==> config.mk <==
export PLATFORM = asap7
export DESIGN_NAME = multicycle_control
export DESIGN_NICKNAME = d
export VERILOG_FILES = /design/src/rtl/multicycle_control.sv
export SDC_FILE = /design/constraint.sdc
export NUM_CORES = 1
export LEC_CHECK = 0
export BUFFER_PORTS_ARGS = -buffer_cell BUFx3_ASAP7_75t_R
export CAP_MARGIN = 15
export CORE_UTILIZATION = 40
export CORNER = TC
export CTS_CLUSTER_SIZE = 16
export DETAILED_ROUTE_END_ITERATION = 7
export RECOVER_POWER = 100
export SLEW_MARGIN = 10
export SYNTH_ARGS = -nofsm -noshare
export SYNTH_HDL_FRONTEND = slang
export SYNTH_SLANG_ARGS = --single-unit
==> constraint.sdc <==
# times in ps, capacitances in fF
create_clock -name clk -period 460 [get_ports clk]
set_input_delay 92 -clock clk [delete_from_list [all_inputs] [get_ports clk]]
set_output_delay 92 -clock clk [all_outputs]
set_load 2 [all_outputs]
==> src/rtl/multicycle_control.sv <==
// Main control FSM for the multicycle MIPS datapath: fetch/decode/execute/memory/writeback sequencing.
// Define MULTICYCLE_CONTROL_JUMP_EN to enable the JUMP state (opcode 000010); otherwise j is illegal.
module multicycle_control #(
  parameter int CNT_W = 32
) (
  input  logic             clk,
  input  logic             rst_n,
  input  logic [5:0]       opcode,
  input  logic             mem_ready,
  output logic             pc_write,
  output logic             pc_write_cond,
  output logic             i_or_d,
  output logic             mem_read,
  output logic             mem_write,
  output logic             ir_write,
  output logic             mem_to_reg,
  output logic             reg_dst,
  output logic             reg_write,
  output logic             alu_src_a,
  output logic [1:0]       alu_src_b,
  output logic [1:0]       alu_op,
  output logic [1:0]       pc_source,
  output logic [3:0]       state,
  output logic             illegal_op,
  output logic [CNT_W-1:0] retired_cnt
);

  typedef enum logic [3:0] {
    FETCH     = 4'd0,
    DECODE    = 4'd1,
    MEM_ADDR  = 4'd2,
    MEM_READ  = 4'd3,
    MEM_WB    = 4'd4,
    MEM_WRITE = 4'd5,
    EXECUTE   = 4'd6,
    ALU_WB    = 4'd7,
    BRANCH    = 4'd8,
    JUMP      = 4'd9,
    ADDI_EX   = 4'd10,
    ADDI_WB   = 4'd11
  } state_t;

  localparam logic [5:0] OP_RTYPE = 6'b000000;
  localparam logic [5:0] OP_LW    = 6'b100011;
  localparam logic [5:0] OP_SW    = 6'b101011;
  localparam logic [5:0] OP_BEQ   = 6'b000100;
  localparam logic [5:0] OP_ADDI  = 6'b001000;
  localparam logic [5:0] OP_J     = 6'b000010;

  state_t     cur_state, next_state;
  logic [5:0] opcode_q;
  logic       illegal_d;
  logic       retire;

  assign state = cur_state;

  always_ff @(posedge clk or negedge rst_n) begin
    if (!rst_n) begin
      cur_state   <= FETCH;
      opcode_q    <= '0;
      illegal_op  <= 1'b0;
      retired_cnt <= '0;
    end else begin
      cur_state  <= next_state;
      illegal_op <= illegal_d;
      // MEM_ADDR steers on this copy so the IR input need not stay stable past DECODE
      if (cur_state == DECODE)
        opcode_q <= opcode;
      if (retire)
        retired_cnt <= retired_cnt + CNT_W'(1);
    end
  end

  always_comb begin
    next_state    = FETCH;
    illegal_d     = 1'b0;
    retire        = 1'b0;
    pc_write      = 1'b0;
    pc_write_cond = 1'b0;
    i_or_d        = 1'b0;
    mem_read      = 1'b0;
    mem_write     = 1'b0;
    ir_write      = 1'b0;
    mem_to_reg    = 1'b0;
    reg_dst       = 1'b0;
    reg_write     = 1'b0;
    alu_src_a     = 1'b0;
    alu_src_b     = 2'b00;
    alu_op        = 2'b00;
    pc_source     = 2'b00;
    case (cur_state)
      FETCH: begin
        mem_read   = 1'b1;
        alu_src_b  = 2'b01;
        ir_write   = mem_ready;
        pc_write   = mem_ready;
        next_state = mem_ready ? DECODE : FETCH;
      end
      DECODE: begin
        // ALU precomputes the branch target while the opcode is decoded
        alu_src_b = 2'b11;
        case (opcode)
          OP_LW, OP_SW: next_state = MEM_ADDR;
          OP_RTYPE:     next_state = EXECUTE;
          OP_BEQ:       next_state = BRANCH;
          OP_ADDI:      next_state = ADDI_EX;
`ifdef MULTICYCLE_CONTROL_JUMP_EN
          OP_J:         next_state = JUMP;
`endif
          default: begin
            next_state = FETCH;
            illegal_d  = 1'b1;
          end
        endcase
      end
      MEM_ADDR: begin
        alu_src_a  = 1'b1;
        alu_src_b  = 2'b10;
        next_state = (opcode_q == OP_LW) ? MEM_READ : MEM_WRITE;
      end
      MEM_READ: begin
        mem_read   = 1'b1;
        i_or_d     = 1'b1;
        next_state = mem_ready ? MEM_WB : MEM_READ;
      end
      MEM_WRITE: begin
        mem_write  = 1'b1;
        i_or_d     = 1'b1;
        next_state = mem_ready ? FETCH : MEM_WRITE;
        retire     = mem_ready;
      end
      MEM_WB: begin
        reg_write  = 1'b1;
        mem_to_reg = 1'b1;
        retire     = 1'b1;
      end
      EXECUTE: begin
        alu_src_a  = 1'b1;
        alu_op     = 2'b10;
        next_state = ALU_WB;
      end
      ALU_WB: begin
        reg_write = 1'b1;
        reg_dst   = 1'b1;
        retire    = 1'b1;
      end
      BRANCH: begin
        alu_src_a     = 1'b1;
        alu_op        = 2'b01;
        pc_write_cond = 1'b1;
        pc_source     = 2'b01;
        retire        = 1'b1;
      end
      ADDI_EX: begin
        alu_src_a  = 1'b1;
        alu_src_b  = 2'b10;
        next_state = ADDI_WB;
      end
      ADDI_WB: begin
        reg_write = 1'b1;
        retire    = 1'b1;
      end
`ifdef MULTICYCLE_CONTROL_JUMP_EN
      JUMP: begin
        pc_write  = 1'b1;
        pc_source = 2'b10;
        retire    = 1'b1;
      end
`endif
      default: next_state = FETCH;
    endcase
  end

endmodule
==> reports/results.ini, run 1 <==
[synthesis]
syn_inst=249
synth_top_area_share_pct=45.7
avgSynthCellArea_sq_um=0.143
synth_cell_types=26
ys_ff_latch=43
synthTopCellsByArea=DFFASRHQNx1 (46%), XNOR2x2 (12%), OR4x1 (6.9%)
ys_seq_area_share_pct=45.7
netlist_area_sq_um=35.7
synth_top_area_cell=DFFASRHQNx1
yosysWarningCount=1

[placement]
dp_cells=408
port_buffers=60
hpwl_um=535
place_congestion=0.560

[clocking]
cts_made_buffers=5
clockRootBuffer=BUFx2
cts_max_level=2
cts_sinks=43
cts_hold_buf=0
clockBufferDepth=2
clkTransAtPathRegs_ps=38
cts_resized=0
postCtsSetupBuffers=0
cts_tree=done
clock_latency_ps=55

[final_layout]
antenna_cells=0
layout_common_cells=BUFx2 (59), INVx1 (43), DFFASRHQNx1 (43), TIEHIx1 (43), XNOR2x2 (26)
syn_to_final_growth_pct=23.0
layout-drive-gt1-share_pct=34.5
layout.cells.non_filler=416
fin_nets=356
final_common_cell=BUFx2

[min_path]
hp-class=input pin to register
hold_depth=2

[grt]
grt_max_degree=44
grtUsagem4_pct=3.19
grt_pass1_vias=2390
grt_use_m2_pct=14.8
grt.busiest_layer=M2
grt_use_total_pct=6.60
overflow=0
use_m3_pct=12.8
grt_pass1_wl_um=1140

[drt]
wl_m3_um=340
drt_wl_total_um=709
dr.pass1.iters=3
vias_per_cell=6.21
post_drt_wl_per_cell_um=1.70
wl_m2_um=279
antenna_left=0
dr_wl_m4_um=70
vias=2583
drc=0
drt-initial-drc-count=50

[status]
status=finished clean

[setup_path]
critPathCaptureType=output port
critical_path_class=register to output port
worstPathMaxFanout=12
arrival_ps=307
required_ps=368
reg2reg_depth=5
critPathLaunchType=register

[sta]
final.setup.tns_ps=0
drv_slew=0
worstMarginPinSlew_ps=195
finalCriticalPeriod_ps=399
fmax_ghz=2.50
finalClockSkew_ps=6.08
fin_crit_sh_pct=86.8
setup_viol=0
maxSlewHeadroom_pct=39.1
hold_ws_ps=52.9
rsz0062_at_grt=false
hold_violations=0

[pwr]
powerDensity_nw_per_um2=5850
p_leak_uw=0.0371
peakVddDrop_mv=1.55

[flow_run]
cap_violations=0

[die]
die_h_um=11.4
core-area_sq_um=86.3
start_util_pct=41.4
ios=62
die_w_um=11.4
rows=34
dieArea_sq_um=131

layer usage:
layer  vias up  part of all wire [%]
M4          32                   9.9
M3         130                    48
M6           0                     0
M1         990                     -
M5           0                   2.4
M2        1431                    39
M7           -                     0
final cells by class:
cell class	count	area, sq um
Inverter	43	1.88
Timing Repair Buffer	60	4.49
Tie cell	44	1.92
Tap cell	68	1.98
Clock buffer	8	0.714
Fill cell	520	42.4
Multi-Input combinational cell	150	16.6
Sequential cell	43	16.3
flip-flops by register name, indices dropped and copies added (netlist names):
signal / flops
illegal_op: 1
opcode_q: 6
retired_cnt: 32
state: 4
metrics by stage:
| stage | setup WS, ps | cell area (sq um) | total power (uW) | utilization, % |
|---|---|---|---|---|
| CTS | 72.8 | 44.7 | 263 | 51.8 |
| finish | 60.6 | 43.9 | 257 | 50.9 |
| global route | 47.3 | 43.9 | 266 | 50.9 |
| detailed placement | 92.1 | 43.9 | 206 | 50.9 |
| global placement | 100 | 43.9 | 206 | 50.9 |
| floorplan | 122 | 37.5 | 182 | - |
Yosys cell counts:
library cell,count
OA211x2,2
OR3x1,14
NAND2x1,3
NOR2x1,7
OR5x1,12
AO32x1,1
TIELOx1,1
AND3x1,9
TIEHIx1,1
XNOR2x2,26
XOR2x2,1
AO21x1,14
AOI21x1,3
BUFx2,11
OA21x2,4
AND2x2,14
DFFASRHQNx1,43
OR2x2,5
OR4x1,24
XNOR2x1,2
AO221x1,3
NOR3x1,1
INVx2,2
OAI21x1,4
INVx1,41
AND4x1,1
worst paths after layout:
check | slack (ps) | start | endpoint
worst min-delay path | 53 | opcode[1] | opcode_q[1]
worst min register to register | 59 | opcode_q[2] | opcode_q[2]
worst max register to register | 61 | state[0] | retired_cnt[22]
min in group asynchronous | 70 | rst_n | retired_cnt[30]
worst max-delay path | 61 | state[0] | alu_src_b[1]
max in group asynchronous | 348 | rst_n | retired_cnt[2]
critical path, stage by stage, from the launching register on:
cell	delay [ps]
DFFASRHQNx1	100
INVx1	53
AND2x2	49
OR2x2	28
BUFx2	21
power by group:
| part | total (uW) | switching, uW | internal, uW |
|---|---|---|---|
| Combinational | 72.9 | 37.3 | 35.5 |
| Sequential | 125 | 14.7 | 110 |
| Clock | 59.0 | 34.6 | 24.4 |
| Total | 257 | 86.6 | 170 |
cells by family after synthesis:
group | synth area share [%]
AO/OA/AOI/OAI | 9.07
buffers and inverters | 7.60
AND/OR/NAND/NOR | 24.3
XOR/XNOR | 13.1
flip-flops | 45.7
other | 0.245
Power figures use the tool's default switching activity.
==> run 2: changes to the inputs <==
- ABC_AREA: unset -> 1
==> run 2 against run 1 <==
Against the previous run: die area up 24%; clock-buffer cell count down 3; fmax down 0.76%; routed wire length up 30%; critical path depth up 4; highest routed layer unchanged; critical endpoint is now retired_cnt[24]; global-route usage up 0.56 points; final cell count up 29%.
==> reports/results.ini, run 2 <==
[status]
status=finished clean

[final_layout]
syn_to_final_growth_pct=17.3
layout-drive-gt1-share_pct=25.6  ; -8.9 points
final_common_cell=NOR2x1
fillers=703  ; +35%
multi_input_area_sq_um=25.8  ; +55%
fin_nets=465  ; +31%
regMostFlops=retired_cnt
layout_common_cells=NOR2x1 (69), INVx1 (57), NAND2x1 (47)
seq_area_sq_um=16.3  ; unchanged
fin_util_pct=48.3  ; -2.6 points
antenna_cells=0  ; unchanged
largest_register_ffs=32  ; unchanged

[sta]
finalCriticalPeriod_ps=402  ; +3.06 ps
finalClockSkew_ps=4.56  ; -1.52 ps
fin_crit_sh_pct=87.5  ; +0.67 points
maxSlewHeadroom_pct=35.7  ; -3.4 points
hold_violations=0  ; unchanged
setup_viol=0  ; unchanged
drv_slew=0  ; unchanged
hold_ws_ps=49.9  ; -3.03 ps
rsz0062_at_grt=false
worstMarginPinSlew_ps=206  ; +10.8 ps
final.setup.tns_ps=0  ; unchanged
fmax_ghz=2.48  ; -0.76%

[min_path]
min_from=opcode[0]
hp-class=input pin to register

[synthesis]
synthTopCellsByArea=DFFASRHQNx1 (35%), NOR2x1 (13%), XOR2x2 (9.4%)
avgSynthCellArea_sq_um=0.130  ; -9.5%
synthFlopType=DFFASRHQNx1
synth_cell_types=29  ; +12%
synth.most_common_cell=NOR2x1
ys_ff_latch=43  ; unchanged
synth_top_area_cell=DFFASRHQNx1
async_flop_share_pct=100  ; unchanged
synth_top_area_share_pct=35.2  ; -10 points
yosysWarningCount=1  ; unchanged
netlist_area_sq_um=46.3  ; +30%
syn_inst=357  ; +43%
synthTopCellsByCount=NOR2x1 (67), INVx1 (51), NAND2x1 (46)
ys_seq_area_share_pct=35.2  ; -10 points

[grt]
grt_pass1_vias=2994  ; +25%
grt_max_degree=44  ; unchanged
grt_use_total_pct=7.16  ; +0.56 points
grt_pass1_wl_um=1500  ; +32%
overflow=0  ; unchanged

[drt]
antenna_left=0  ; unchanged
post_drt_wl_per_cell_um=1.72  ; +1.0%
dr_wl_m4_um=51  ; -27%
drt-initial-drc-count=63  ; +26%
drt_wl_total_um=921  ; +30%
vias=3115  ; +21%
drc=0  ; unchanged
dr.pass1.iters=4  ; +1
wl_m3_um=457  ; +34%
wl_m2_um=381  ; +37%
vias_per_cell=5.82  ; -6.2%
top_layer=M5

[die]
die_h_um=12.8  ; +11%
dieArea_sq_um=163  ; +24%
ios=62  ; unchanged
core-area_sq_um=113  ; +31%
die_w_um=12.8  ; +11%
start_util_pct=41.1  ; -0.23 points
rows=39  ; +15%

[clocking]
clockRootBuffer=BUFx4
clock_latency_ps=59  ; +5 ps
cts_resized=0  ; unchanged
cts_hold_buf=0  ; unchanged
cts_made_buffers=5  ; unchanged
cts_tree=done
clockBufferDepth=2  ; unchanged
postCtsSetupBuffers=0  ; unchanged
clkTransAtPathRegs_ps=28  ; -10 ps
cts_max_level=2  ; unchanged
cts_sinks=43  ; unchanged

[setup_path]
critical_path_class=register to register
arrival_ps=442  ; +134 ps
worstPathMaxFanout=18  ; +6
critPathLaunchType=register
required_ps=499  ; +131 ps
critPathCaptureType=register
r2r_start=state[2]
cp-startpoint=state[2]

[placement]
place_congestion=0.524  ; -6.4%
port_buffers=60  ; unchanged
hpwl_um=758  ; +42%

[pwr]
p_leak_uw=0.0409  ; +10%
peakVddDrop_mv=1.86  ; +20%
p_total_uw=318  ; +24%
powerDensity_nw_per_um2=5860  ; +0.10%

[flow_run]
cap_violations=0  ; unchanged

==> run 2: cell count changes after synthesis, sizes merged, moves of 4 or more <==
cell,previous run,this run
AO21,14,19
AOI21,3,7
INV,43,60
NAND2,3,53
NAND3,0,14
NOR2,7,70
OA21,4,0
OAI21,4,16
OR2,5,0
OR3,14,2
OR4,24,1
OR5,12,0
XNOR2,28,0
XOR2,1,27
==> run 2: layout make-up <==
class | count | area share (%)
Tie cell | 44 | 3.54
Inverter | 60 | 5.02
Sequential cell | 43 | 30.0
Tap cell | 78 | 4.19
Timing Repair Buffer | 60 | 8.43
Clock buffer | 5 | 0.939
Multi-Input combinational cell | 242 | 47.5
Clock inverter | 3 | 0.429
==> run 2: where the power goes <==
| part | switching, uW | total, uW | internal (uW) |
|---|---|---|---|
| Sequential | 18.6 | 131 | 112 |
| Clock | 39.4 | 62.0 | 22.6 |
| Combinational | 71.3 | 126 | 54.2 |
==> run 2: worst paths after layout <==
path                              endpoint  cells past startpoint  slack [ps]
max in group asynchronous      opcode_q[3]                      1         350
hold reg to reg                opcode_q[2]                      1          57
hold / removal                 opcode_q[0]                      2          50
setup reg to reg           retired_cnt[24]                      8          58
min in group asynchronous  retired_cnt[21]                      1          66
setup / recovery           retired_cnt[24]                      8          58
==> run 2: critical path: stages, from the launching register on <==
cell,delay (ps)
DFFASRHQNx1,97
INVx6,15
NAND2x1,32
NOR2x1,37
AOI21x1,42
NAND2x2,53
INVx2,62
NAND2x1,22
OAI21x1,11
==> run 2: kinds of logic (layout without fill, tap and decap cells) <==
family,after synthesis,after routing,synth area share (%)
AND/OR/NAND/NOR,170,170,36.3
buffers and inverters,70,128,8.56
XOR/XNOR,27,27,9.35
AO/OA/AOI/OAI,45,45,10.4
other,2,44,0.189
flip-flops,43,43,35.2
==> run 2: metal layers <==
layer / track usage (%) / vias to the layer above
M1: - / 1239
M2: 16.4 / 1716
M3: 14.5 / 117
M4: 2.11 / 43
M5: 1.98 / 0
M6: 0 / 0
M7: 0 / -
==> run 2: per-stage QoR <==
step,cells,worst slack [ps],cell area [sq um]
floorplan,399,149,48.1
global placement,527,105,54.6
detailed placement,527,95.0,54.6
CTS,535,76.9,55.3
global route,535,36.0,54.3
finish,535,57.5,54.3
==> run 3: changes to the inputs <==
- HOLD_SLACK_MARGIN: unset -> 15.0
- clock period: 460 -> 390 ps (I/O delays scaled with it)
==> run 3 against run 2 <==
Against the previous run: highest routed layer unchanged; largest power group unchanged; sequential power grew 18%; first-iteration DRC count shrank 52%; global-route usage decreased by 0.12 points; register-to-register slack got worse by 34 ps.
==> reports/results.ini, run 3 (synthesis gave the netlist of run 2 again) <==
[status]
status=finished clean

[sta]
worstMarginPinSlew_ps=199  ; -6.20 ps
maxSlewHeadroom_pct=37.7  ; +1.9 points
finalClockSkew_ps=4.10  ; -0.464 ps
drv_slew=0  ; unchanged
final.setup.tns_ps=0  ; unchanged
fin_crit_sh_pct=93.8  ; +6.4 points
finalCriticalPeriod_ps=366  ; -36.5 ps
fmax_ghz=2.73  ; +10%
hold_violations=0  ; unchanged
rsz0062_at_grt=false
setup_viol=0  ; unchanged

[final_layout]
fillers=683  ; -2.8%
largest_register_ffs=32  ; unchanged
final_common_cell=NOR2x1
fin_util_pct=48.3  ; +0.065 points
regMostFlops=retired_cnt
fin_nets=466  ; +0.22%
layout_common_cells=NOR2x1 (70), INVx1 (57), NAND2x1 (47)
layout-drive-gt1-share_pct=25.5  ; -0.056 points
antenna_cells=0  ; unchanged
syn_to_final_growth_pct=17.5

[pwr]
peakVddDrop_mv=3.68  ; +98%
internal_power_uw=223  ; +18%
power_frac_clock_pct=19.5  ; about the same
p_sw_uw=151  ; +16%
powerDensity_nw_per_um2=6870  ; +17%
netSwitchingFraction_pct=40.3  ; -0.33 points
p_leak_uw=0.0412  ; +0.66%
p_seq_share_pct=41.2  ; +0.2 points
combPwrFrac_pct=39.3  ; -0.2 points

[drt]
vias=3087  ; -0.90%
drt_wl_total_um=909  ; -1.3%
post_drt_wl_per_cell_um=1.70  ; -1.5%
drt-initial-drc-count=30  ; -52%
drc=0  ; unchanged
antenna_left=0  ; unchanged
dr.pass1.iters=4  ; unchanged
vias_per_cell=5.76  ; -1.1%

[placement]
place_congestion=0.533  ; +1.7%
port_buffers=60  ; unchanged
hpwl_um=748  ; -1.2%

[min_path]
hp-class=input pin to register

[die]
dieArea_sq_um=163  ; unchanged
ios=62  ; unchanged
rows=39  ; unchanged
core-area_sq_um=113  ; unchanged
die_w_um=12.8  ; unchanged
start_util_pct=41.1  ; unchanged
die_h_um=12.8  ; unchanged

[clocking]
clock_latency_ps=58  ; about the same
cts_sinks=43  ; unchanged
cts_made_buffers=5  ; unchanged
clockRootBuffer=BUFx4
clockBufferDepth=2  ; unchanged
cts_hold_buf=0  ; unchanged
postCtsSetupBuffers=0  ; unchanged
clkTransAtPathRegs_ps=27  ; about the same
cts_resized=0  ; unchanged
cts_max_level=2  ; unchanged
cts_tree=done

[setup_path]
required_ps=431  ; -68 ps
critPathLaunchType=register
worstPathMaxFanout=13  ; -5
arrival_ps=407  ; -34 ps
critPathCaptureType=register
critical_path_class=register to register

[grt]
grt_pass1_wl_um=1470  ; -2.5%
grt_max_degree=44  ; unchanged
grt_pass1_vias=3002  ; +0.27%
overflow=0  ; unchanged
grt_use_total_pct=7.04  ; -0.12 points

[flow_run]
cap_violations=0  ; unchanged

run 3: worst paths after layout:
kind                             startpoint               to  slack (ps)  depth (start not counted)
worst max-delay path               state[3]   retired_cnt[7]          24                          8
worst min-delay path              opcode[1]      opcode_q[1]          36                          2
worst max register to register     state[3]   retired_cnt[7]          24                          8
worst min register to register  opcode_q[2]      opcode_q[2]          57                          1
max in group asynchronous             rst_n   retired_cnt[7]         294                          1
min in group asynchronous             rst_n  retired_cnt[21]          50                          1
run 3: cell type report:
class	count	area [sq um]	share of cell area, %
multi-input cells	242	25.7	47.3
clock inverters	3	0.233	0.429
repair buffers	61	4.68	8.60
well taps	78	2.27	4.18
clock buffers	5	0.510	0.938
tie cells	44	1.92	3.54
flip-flops and latches	43	16.3	30.0
inverters	60	2.76	5.07
run 3: through the flow:
stage | instance area, sq um | hold WS, ps | total power (uW) | std cells | setup slack (ps)
floorplan | 48.1 | 55.8 | 271 | 399 | 78.5
global placement | 54.6 | 58.1 | 313 | 528 | 56.0
detailed placement | 54.6 | 58.5 | 314 | 528 | 49.2
CTS | 55.4 | 34.9 | 386 | 536 | 21.7
global route | 54.4 | 31.6 | 391 | 536 | 5.52
finish | 54.4 | 36.3 | 374 | 536 | 24.0
run 3: layer usage:
metal / routed length, um / global-route usage, % / part of all wire [%] / up-vias
M7: 0 / 0 / 0 / -
M6: 0 / 0 / 0 / 0
M5: 22 / 1.73 / 2.4 / 0
M4: 56 / 2.28 / 6.2 / 41
M3: 460 / 14.6 / 51 / 129
M2: 369 / 15.8 / 41 / 1676
M1: - / - / - / 1241
run 3: power by group through the flow:
stage               clock network, uW  logic, uW  registers [uW]
floorplan                           0        115             156
global placement                    0        153             159
detailed placement                  0        154             159
CTS                              74.7        155             156
global route                     80.1        155             156
finish                           72.8        147             154
run 3: worst max-delay path, cell delays in order, from the launching register on:
cell and delay (ps):
DFFASRHQNx1 95, INVx4 21, NAND2x1 22, NOR2x1 30
AOI21x1 43, NAND2x2 33, BUFx2 51, NAND2x1 23
XOR2x2 25
